==> src/rtl/pipeline_hazard_controller.sv <==
// Hazard/sequencing controller for the 5-stage pipeline.
// Drives stage enables, flushes, PC select and EX forwarding; freezes on slow memory.
//
// Ports:
//   clk, reset (sync, active-low)
//   ID:  rs1_id, rs2_id, use_rs1_id, use_rs2_id
//   EX:  rs1_ex, rs2_ex, rd_ex, MemRead_ex, branch_taken_ex
//   MEM: rd_mem, RegWrite_mem, MemAccess_mem, mem_ready
//   WB:  rd_wb, RegWrite_wb
//   out: PCWrite, IF_ID_Write, ID_EX_Write, EX_MEM_Write, MEM_WB_Write,
//        PCSrc, IF_ID_Flush, ID_EX_Flush, ForwardA, ForwardB, halted
//   HAZARD_PERF_EN adds stall_cycles, flush_events, freeze_cycles.
module pipeline_hazard_controller #(
    parameter int MEM_TIMEOUT = 16,
    parameter int REG_W       = 5
) (
    input  logic             clk,
    input  logic             reset,
    input  logic [REG_W-1:0] rs1_id,
    input  logic [REG_W-1:0] rs2_id,
    input  logic             use_rs1_id,
    input  logic             use_rs2_id,
    input  logic [REG_W-1:0] rs1_ex,
    input  logic [REG_W-1:0] rs2_ex,
    input  logic [REG_W-1:0] rd_ex,
    input  logic             MemRead_ex,
    input  logic [REG_W-1:0] rd_mem,
    input  logic             RegWrite_mem,
    input  logic             MemAccess_mem,
    input  logic             mem_ready,
    input  logic [REG_W-1:0] rd_wb,
    input  logic             RegWrite_wb,
    input  logic             branch_taken_ex,
    output logic             PCWrite,
    output logic             IF_ID_Write,
    output logic             ID_EX_Write,
    output logic             EX_MEM_Write,
    output logic             MEM_WB_Write,
    output logic             PCSrc,
    output logic             IF_ID_Flush,
    output logic             ID_EX_Flush,
    output logic [1:0]       ForwardA,
    output logic [1:0]       ForwardB,
    output logic             halted
`ifdef HAZARD_PERF_EN
    ,
    output logic [31:0]      stall_cycles,
    output logic [31:0]      flush_events,
    output logic [31:0]      freeze_cycles
`endif
);

    localparam logic [1:0] RUN      = 2'd0;
    localparam logic [1:0] MEM_WAIT = 2'd1;
    localparam logic [1:0] HALT     = 2'd2;

    localparam logic [7:0] WAIT_LAST = 8'(MEM_TIMEOUT - 1);

    logic [1:0] state;
    logic [1:0] state_nxt;
    logic [7:0] wait_cnt;
    logic [7:0] wait_cnt_nxt;

    logic mem_busy;
    logic halt_st;
    logic live;
    logic load_use;
    logic do_halt;
    logic do_freeze;
    logic do_redirect;
    logic do_stall;
    logic [1:0] fwd_a;
    logic [1:0] fwd_b;

    assign mem_busy = MemAccess_mem & ~mem_ready;
    assign halt_st  = (state == HALT);
    assign live     = reset & ~halt_st;

    assign load_use = MemRead_ex & (rd_ex != '0) &
                      ((use_rs1_id & (rs1_id == rd_ex)) |
                       (use_rs2_id & (rs2_id == rd_ex)));

    // Mutually exclusive actions, in priority order.
    assign do_halt     = reset & halt_st;
    assign do_freeze   = live & mem_busy;
    assign do_redirect = live & ~mem_busy & branch_taken_ex;
    assign do_stall    = live & ~mem_busy & ~branch_taken_ex & load_use;

    always_comb begin
        state_nxt    = state;
        wait_cnt_nxt = wait_cnt;
        case (state)
            RUN: begin
                wait_cnt_nxt = '0;
                if (mem_busy) state_nxt = MEM_WAIT;
            end
            MEM_WAIT: begin
                if (mem_ready) begin
                    state_nxt    = RUN;
                    wait_cnt_nxt = '0;
                end else if (wait_cnt == WAIT_LAST) begin
                    state_nxt = HALT;
                end else begin
                    wait_cnt_nxt = wait_cnt + 8'd1;
                end
            end
            HALT: begin
                state_nxt = HALT;
            end
            default: begin
                state_nxt    = RUN;
                wait_cnt_nxt = '0;
            end
        endcase
    end

    always_ff @(posedge clk) begin
        if (!reset) begin
            state    <= RUN;
            wait_cnt <= '0;
        end else begin
            state    <= state_nxt;
            wait_cnt <= wait_cnt_nxt;
        end
    end

    always_comb begin
        PCWrite      = 1'b1;
        IF_ID_Write  = 1'b1;
        ID_EX_Write  = 1'b1;
        EX_MEM_Write = 1'b1;
        MEM_WB_Write = 1'b1;
        PCSrc        = 1'b0;
        IF_ID_Flush  = 1'b0;
        ID_EX_Flush  = 1'b0;
        halted       = 1'b0;
        unique case (1'b1)
            do_halt: begin
                PCWrite      = 1'b0;
                IF_ID_Write  = 1'b0;
                ID_EX_Write  = 1'b0;
                EX_MEM_Write = 1'b0;
                MEM_WB_Write = 1'b0;
                halted       = 1'b1;
            end
            do_freeze: begin
                PCWrite      = 1'b0;
                IF_ID_Write  = 1'b0;
                ID_EX_Write  = 1'b0;
                EX_MEM_Write = 1'b0;
                MEM_WB_Write = 1'b0;
            end
            do_redirect: begin
                PCSrc       = 1'b1;
                IF_ID_Flush = 1'b1;
                ID_EX_Flush = 1'b1;
            end
            do_stall: begin
                PCWrite     = 1'b0;
                IF_ID_Write = 1'b0;
                ID_EX_Flush = 1'b1;
            end
            default: begin
            end
        endcase
    end

    // MEM/EX result beats the older WB result; x0 is never forwarded.
    assign fwd_a = (RegWrite_mem && rd_mem != '0 && rd_mem == rs1_ex) ? 2'b10 :
                   (RegWrite_wb && rd_wb != '0 && rd_wb == rs1_ex)    ? 2'b01 :
                                                                        2'b00;
    assign fwd_b = (RegWrite_mem && rd_mem != '0 && rd_mem == rs2_ex) ? 2'b10 :
                   (RegWrite_wb && rd_wb != '0 && rd_wb == rs2_ex)    ? 2'b01 :
                                                                        2'b00;

    assign ForwardA = live ? fwd_a : 2'b00;
    assign ForwardB = live ? fwd_b : 2'b00;

`ifdef HAZARD_PERF_EN
    always_ff @(posedge clk) begin
        if (!reset) begin
            stall_cycles  <= '0;
            flush_events  <= '0;
            freeze_cycles <= '0;
        end else begin
            if (do_stall && stall_cycles != '1)
                stall_cycles <= stall_cycles + 32'd1;
            if (do_redirect && flush_events != '1)
                flush_events <= flush_events + 32'd1;
            if (do_freeze && freeze_cycles != '1)
                freeze_cycles <= freeze_cycles + 32'd1;
        end
    end
`endif

endmodule
==> config.mk <==
export PLATFORM = ihp-sg13g2
export DESIGN_NAME = pipeline_hazard_controller
export DESIGN_NICKNAME = d
export VERILOG_FILES = /design/src/rtl/pipeline_hazard_controller.sv
export SDC_FILE = /design/constraint.sdc
export NUM_CORES = 1
export LEC_CHECK = 0
export BUFFER_PORTS_ARGS = -buffer_cell sg13g2_buf_4
export CAP_MARGIN = 20
export CORE_AREA = 18 18 81 84
export DETAILED_ROUTE_END_ITERATION = 10
export DIE_AREA = 0 0 99 102
export PLACE_DENSITY_LB_ADDON = 0.2
export SLEW_MARGIN = 10
export SYNTH_ARGS = -nofsm -noshare
export SYNTH_HDL_FRONTEND = slang
export SYNTH_SLANG_ARGS = --single-unit
==> constraint.sdc <==
create_clock -name clk -period 1.1 [get_ports clk]
set_input_delay 0.165 -clock clk [delete_from_list [all_inputs] [get_ports clk]]
set_output_delay 0.165 -clock clk [all_outputs]
set_load 0.01 [all_outputs]
==> flow_summary.toml, run 1 <==
[synth]
yosysWarnings = 1
netlist_top_cells_area = "dfrbpq_1 (28%), xor2_1 (20%), xnor2_1 (10%)"
syn_avg_cell_area_um2 = 14.5
synth_seq_cells = 10
synth_area_um2 = 1730
synth_flop_cell = "dfrbpq_1"
yosysTopAreaCell = "dfrbpq_1"
synth_top_cell_area_share_pct = 28.4
ys_types = 27
netlist_instances = 119
seq_area_frac_synth_pct = 28.4

[floorplanning]
taps = 0
die-area_um2 = 10100
die_w_um = 99
initial_utilization_pct = 43.1
num_rows = 17
core_area_um2 = 4010
die_h_um = 102
ios = 58

[sta]
setup_viol = 8
drv_fanout = 0
min_period_over_period_pct = 108
slew_headroom_pct = 90.5
hold_viol = 0
worst_slack_ns = -0.0935
worst_pin_slew_ns = 0.238
skew_ns = 0.00214
rsz0062_at_grt = "yes"
slew_violations = 0
fmax_mhz = 838
period_minus_slack_ns = 1.19

[final_layout]
ff_latch_area_um2 = 490
fillers = 187
diodes = 0
fin_area_um2 = 3070
fin_nets = 259
final_cell_mix = "buf_4 (49), buf_1 (25), xor2_1 (24)"
drive_gt1_share_pct = 39.2
final_common_cell = "buf_4"
multi_input_area_um2 = 1260
area_growth_syn_to_layout_pct = 77.9

[global_route]
top_usage_layer = "Metal2"
gr-usage-metal4_pct = 0.188
grt_max_degree = 8
metal3_usage_pct = 8.29
use_metal2_pct = 20.4
grt_use_total_pct = 6.89
grt_pass1_wl_um = 7620
grt_antenna_before_repair = 0
first_global_vias = 1127
overflow = 0

[critical_path]
arrival_ns = 1.03
start_kind = "register"
cp_slowest_cell = "or4_1"
reg2reg_depth = 5
crit_path_cell_trace = "nand2b_2, nand4_1, or4_1, nor4_2, buf_4"
worstSetupPathType = "register to output pin"
cp-end-kind = "output pin"
worst-path-max-fanout = 2
required_ns = 0.94
critPathMaxStageDelay_ns = 0.20

[cts]
cts-root-buf = "buf_2"
cts_buffer_depth = 2
cts_made_buffers = 3
clk_latency_ns = 0.16
cts.htree.levels = 1
cts_tree = "built"
clkSlewWorstSetupHoldPaths_ns = 0.06
clkSinkCount = 10

[run_status]
violations = "negative setup slack"
status = "complete, but fails checks"

[detailed_routing]
drt_iter0_markers = 67
drt-total-wl_um = 5060
num_vias = 1095
routedWlPerCell_um = 23.9
ant_nets = 0
viasPerCell = 5.17
firstDrtPassIters = 4
drc_errors = 0

[power_and_ir_drop]
ir_drop_mv = 2.28
leakagePower_uw = 0.0834
p_per_area_nw_per_um2 = 300
finalPower_uw = 921

[job]
cap_violations = 0

[placed_design]
place_area_um2 = 2750
io_buffers = 57
place_congestion = 0.547
dp_hpwl_um = 4300

[worst_hold_path]
hold_path_depth = 5
holdCritPathClass = "input pin to register"
-- layout make-up --
cell class | instances | area share [%]
Sequential cell | 10 | 15.9
Clock buffer | 3 | 0.885
Tie cell | 10 | 2.36
Multi-Input combinational cell | 99 | 41.0
Inverter | 3 | 0.590
Timing Repair Buffer | 87 | 39.3
-- cell usage after synthesis, types with 2 or more instances --
cell / number
and2_1: 3
dfrbpq_1: 10
buf_1: 5
inv_1: 3
xnor2_1: 12
nand2b_1: 2
o21ai_1: 5
nand2_1: 5
and3_1: 2
nand3_1: 3
a22oi_1: 2
xor2_1: 24
nor4_2: 2
nor4_1: 7
nor3_1: 3
a21oi_1: 2
or4_1: 4
nand4_1: 4
nor2_1: 8
nor2b_1: 6
-- state kept, by name, indices dropped and copies added, names as in the netlist --
name	count
state	2
wait_cnt	8
-- final timing paths --
path	from	end	slack, ns
worst max register to register	wait_cnt[0]	wait_cnt[7]	0.07
worst max-delay path	state[0]	ForwardA[0]	-0.09
worst min-delay path	MemAccess_mem	state[0]	0.29
worst min register to register	wait_cnt[3]	wait_cnt[3]	0.32
-- kinds of logic (layout without fill, tap and decap cells) --
kind of cell	after synthesis	after routing	share of synthesized area [%]
compound gates	10	10	5.77
xor+xnor	36	36	30.3
buf+inv	9	93	3.57
flops	10	10	28.4
other cells	1	10	0.420
simple gates	53	53	31.6
-- power by group --
group	internal, µW	switching [µW]	total (µW)
sequential	495	2.35	498
clock	54.2	72.1	126
combinational	184	113	297
-- critical path, delay by kind of cell (launching register included) --
family                 cells  cell delay, ns
and+or+nand+nor            4            0.53
buffers and inverters      1            0.14
DFF                        1            0.19
-- stage by stage --
stage	util (%)	instances	setup slack, ns	hold slack [ns]	TNS, ns
2_1_floorplan	-	128	0.0526	0.286	0
3_3_place_gp	68.7	203	-0.0562	0.300	-0.191
3_5_place_dp	68.7	203	-0.103	0.312	-0.492
4_1_cts	72.1	207	-0.0899	0.287	-0.337
5_1_grt	76.7	212	-0.174	0.314	-1.25
6_report	76.7	212	-0.0935	0.292	-0.562
-- repair_timing --
item	4_1_cts	5_1_grt
pin swaps	11	15
hold endpoints to repair	0	0
setup buffers	1	6
hold buffers	0	0
setup endpoints to repair	9	16
resized for setup	11	17
-- layer usage --
layer / wire (µm) / vias up
Metal5: 0 / -
Metal2: 3310 / 471
Metal3: 1610 / 25
Metal4: 141 / 0
Metal1: - / 599
No activity file was read; power rests on OpenSTA's default activity.
==> run 2, diff against run 1 <==
ABC_AREA = 1   (was default)
CORE_AREA = default   (was 18 18 81 84)
CORE_UTILIZATION = 46   (was default)
DIE_AREA = default   (was 0 0 99 102)
==> flow_summary.toml, run 2 <==
[run_status]
status = "complete, but fails checks"
violations = "negative setup slack"

[cts]
clk_latency_ns = 0.16
cts_buffer_depth = 2
cts-root-buf = "buf_2"
cts_made_buffers = 3
clkSinkCount = 10
clkSlewWorstSetupHoldPaths_ns = 0.06
cts_tree = "built"
cts.htree.levels = 1
cts-hold-fix-buffers = 0

[detailed_routing]
ant_nets = 0
viasPerCell = 5.44
num_vias = 1381
drt-total-wl_um = 5780
firstDrtPassIters = 4
drt_iter0_markers = 92
drc_errors = 0
routedWlPerCell_um = 22.8

[final_layout]
area_growth_syn_to_layout_pct = 60.7
largest-register = "wait_cnt"
ff_latch_area_um2 = 495
final_cell_mix = "buf_4 (53), nor2_1 (21), nand2_1 (20)"
reg_top3 = "wait_cnt (8), state (2)"
largest_register_ffs = 8
drive_gt1_share_pct = 39.4
fin_cells = 254
fin_nets = 301
multi_input_area_um2 = 1380
diodes = 0
final_common_cell = "buf_4"
final_util_pct = 80.1
fillers = 170

[global_route]
grt_max_degree = 7
grt_pass1_wl_um = 8240
overflow = 0
first_global_vias = 1264
grt_antenna_before_repair = 0
grt_use_total_pct = 7.62

[sta]
worst_slack_ns = -0.0545
skew_ns = 0.00383
slew_headroom_pct = 93.1
worst_pin_slew_ns = 0.173
slew_violations = 0
period_minus_slack_ns = 1.15
rsz0062_at_grt = "yes"
whs_ns = 0.284
drv_fanout = 0
hold_viol = 0
setup_viol = 8
min_period_over_period_pct = 105
tns_ns = -0.244
fmax_mhz = 866

[critical_path]
worstSetupPathType = "register to output pin"
regToRegSetupSlack_ns = -0.03
r2r-end = "wait_cnt[0]"
required_ns = 0.94
reg2reg_depth = 8
r2r_start = "state[0]"
cp-end-kind = "output pin"
start_kind = "register"
worst-path-max-fanout = 4
arrival_ns = 0.99

[synth]
ys_top_cells_by_count = "nor2_1 (25), nand2_1 (24), inv_1 (18), xnor2_1 (13), xor2_1 (13)"
seq_area_frac_synth_pct = 25.1
syn_avg_cell_area_um2 = 11.6
synth_seq_cells = 10
netlist_top_cells_area = "dfrbpq_1 (25%), xnor2_1 (9.7%), xor2_1 (9.7%)"
yosysWarnings = 1
netlist_instances = 168
synth_area_um2 = 1950
ys_types = 21
yosysTopAreaCell = "dfrbpq_1"
synth_top_cell_area_share_pct = 25.1
yosys.cell_count.top_type = "nor2_1"
synth_flop_cell = "dfrbpq_1"

[power_and_ir_drop]
p_per_area_nw_per_um2 = 283
ir_drop_mv = 3.91
leakagePower_uw = 0.0763

[placed_design]
place_inst = 235
place_congestion = 0.543
dp_hpwl_um = 4630
io_buffers = 57

[worst_hold_path]
holdCritStartpoint = "mem_ready"
hold_path_depth = 4
holdPathEnd = "state[0]"
holdCritPathClass = "input pin to register"

[floorplanning]
taps = 0
die_h_um = 100
num_rows = 16
ios = 58
die-area_um2 = 10000
core_area_um2 = 3920
initial_utilization_pct = 49.9
die_w_um = 100

[job]
cap_violations = 0
==> run 2: where the power goes <==
group,switching [µW],internal (µW)
sequential,1.30,491
combinational,107,155
clock,80.2,54.5
total,188,701
==> run 2: per-layer routing <==
metal	vias to the layer above	track usage, %	wire length [µm]
Metal2	635	23.1	3430
Metal3	48	9.19	1940
Metal1	698	-	-
Metal5	-	0	0
Metal4	0	0	407
==> run 2: area by class of cell <==
class                   instances  share of cell area (%)
inverters                      21                    3.99
repair buffers                 78                    33.2
clock buffers                   3                   0.867
multi-input cells             132                    43.9
tie cells                      10                    2.31
flip-flops and latches         10                    15.8
==> run 2: how the worst max path moves through the flow <==
stage	cells after the start	to	from	slack, ns
finish	7	ForwardB[0]	state[0]	-0.05
global route	7	ForwardB[0]	state[0]	-0.14
CTS	9	ID_EX_Flush	state[0]	-0.07
detailed placement	7	wait_cnt[6]	wait_cnt[0]	0.04
global placement	7	wait_cnt[6]	wait_cnt[0]	0.12
floorplan	8	PCWrite	state[0]	0.11
==> run 2: cells by family (layout without fill, tap and decap cells) <==
family,count (synthesis),count (layout),synth area share (%)
simple gates,91,91,40.5
buf+inv,25,102,7.61
other cells,1,10,0.371
xor+xnor,26,26,19.3
compound gates,15,15,7.15
flops,10,10,25.1
==> run 2: per-stage QoR <==
stage               power, µW  instance area (µm²)  worst slack [ns]
finish                    889                 3140           -0.0545
global route              924                 3140            -0.137
detailed placement        736                 2850            0.0371
floorplan                 595                 2020             0.110
global placement          726                 2850             0.119
CTS                       869                 2950           -0.0650
==> run 2: what timing repair did <==
item | in CTS | in global routing
setup buffers | 8 | 12
gates cloned | 0 | 0
pin swaps | 4 | 11
setup endpoints to repair | 9 | 18
resized for setup | 3 | 29
==> run 2: critical path, stage by stage (launching register included) <==
cell	delay, ns
dfrbpq_1	0.20
inv_2	0.04
nand2_2	0.04
nand2_2	0.08
nor3_1	0.14
nand4_1	0.14
nor2_1	0.08
buf_4	0.11
==> run 3, diff against run 2 <==
CORE_UTILIZATION = 44   (was 46)
clock period = 0.9 ns   (was 1.1 ns; I/O delays follow)
==> flow_summary.toml, run 3 (synthesized netlist as in run 2, its figures left out) <==
[detailed_routing]
drt_iter0_markers = 43
firstDrtPassIters = 4
num_vias = 1353
viasPerCell = 4.97
drc_errors = 0
routedWlPerCell_um = 19.6
drt-total-wl_um = 5320
ant_nets = 0

[cts]
cts_made_buffers = 3
cts-root-buf = "buf_2"
clkSlewWorstSetupHoldPaths_ns = 0.05
clk_latency_ns = 0.16
cts_tree = "built"
clkSinkCount = 10
cts_buffer_depth = 2
cts.htree.levels = 1

[placed_design]
place_congestion = 0.572
dp_hpwl_um = 4450
place_area_um2 = 3020
io_buffers = 57

[worst_hold_path]
holdCritPathClass = "input pin to register"

[run_status]
status = "complete, but fails checks"
violations = "negative setup slack"

[power_and_ir_drop]
p_seq_share_pct = 56.1
sw_frac_of_total_pct = 20.4
p_per_area_nw_per_um2 = 329
p_clk_share_pct = 14.5
leakagePower_uw = 0.0870
ir_drop_mv = 3.01
power_frac_comb_pct = 29.4
p_switching_uw = 218
p_int_uw = 855

[floorplanning]
die-area_um2 = 10300
die_h_um = 102
initial_utilization_pct = 45.9
core_area_um2 = 4260
num_rows = 17
taps = 0
die_w_um = 102
ios = 58

[sta]
hold_viol = 0
whs_ns = 0.278
fmax_mhz = 912
min_period_over_period_pct = 122
drv_fanout = 0
worst_pin_slew_ns = 0.178
slew_headroom_pct = 92.9
setup_viol = 22
skew_ns = 0.00393
worst_slack_ns = -0.197
slew_violations = 0
period_minus_slack_ns = 1.10
rsz0062_at_grt = "yes"

[critical_path]
worst-path-max-fanout = 4
worstSetupPathType = "register to output pin"
cp_slowest_cell = "dfrbpq_1"
crit_top_cell = "nand2_2"
required_ns = 0.76
crit_path_cell_trace = "inv_2, nand2_2, nand2_2, buf_2, nor3_2, nand4_1, nor2_1, buf_4"
cp-end-kind = "output pin"
critPathMaxStageDelay_ns = 0.19
arrival_ns = 0.96
crit_buf_inv = 3
crit_family = "simple AND/OR/NAND/NOR gates"
start_kind = "register"

[global_route]
overflow = 0
grt_pass1_wl_um = 8530
grt_antenna_before_repair = 0
grt_max_degree = 8
first_global_vias = 1431
grt_use_total_pct = 7.20

[final_layout]
final_util_pct = 76.7
fin_area_um2 = 3260
largest-register = "wait_cnt"
diodes = 0
area_growth_syn_to_layout_pct = 67.0
final_cell_mix = "buf_4 (56), buf_1 (33), nor2_1 (23)"
reg_top3 = "wait_cnt (8), state (2)"
final_common_cell = "buf_4"
fillers = 204
largest_register_ffs = 8
fin_nets = 319
drive_gt1_share_pct = 36.8

[job]
cap_violations = 0
## run 3: changes by cell type in the layout (fill, tap and decap cells not counted), moves of 3 or more
cell	before	now
buf_1	15	33
a21oi_1	8	4
a21oi_2	3	7
buf_4	53	56
## run 3: power by group through the flow
stage | combinational, µW | sequential (µW) | clock (µW)
finish | 315 | 602 | 155
global route | 342 | 600 | 185
CTS | 303 | 601 | 162
detailed placement | 289 | 612 | 0
global placement | 280 | 612 | 0
floorplan | 116 | 612 | 0
## run 3: layout make-up
type                            count  area, µm²  area share, %
Clock buffer                        3       27.2          0.834
Inverter                           21        123           3.78
Multi-Input combinational cell    132       1390           42.6
Sequential cell                    10        492           15.1
Tie cell                           10       72.6           2.22
Timing Repair Buffer               96       1160           35.5
## run 3: through the flow
| step | instances | setup TNS [ns] | power, µW | setup slack, ns |
|---|---|---|---|---|
| final | 272 | -2.30 | 1070 | -0.197 |
| after floorplan | 177 | -0.0257 | 729 | -0.0257 |
| after CTS | 270 | -1.74 | 1070 | -0.182 |
| after detailed placement | 256 | -0.306 | 902 | -0.0558 |
| after global placement | 256 | -0.0397 | 892 | -0.0136 |
| after global routing | 272 | -4.47 | 1130 | -0.286 |
## run 3: timing repair
item / CTS / global route
resized for setup: 15 / 12
pin swaps: 15 / 7
hold buffers: 0 / 0
setup endpoints to repair: 21 / 23
setup buffers: 27 / 3
hold endpoints to repair: 0 / 0
## run 3: layer usage
layer	routed length, µm	up-vias	global-route usage, %
Metal5	0	-	0
Metal4	221	0	0.611
Metal3	2250	33	10.6
Metal2	2850	588	18.8
Metal1	-	732	-
## run 3: worst min-delay path, stage by stage
cell      delay, ns
buf_4          0.07
nor2b_1        0.07
nand3b_1       0.07
a21oi_2        0.06
## run 3: final timing paths
path               start     endpoint  slack [ns]  cells after the start
max             state[0]  ForwardA[0]       -0.20                      8
min            mem_ready     state[0]        0.28                      4
max reg2reg     state[0]  wait_cnt[7]       -0.07                      8
min reg2reg  wait_cnt[6]  wait_cnt[6]        0.38                      3
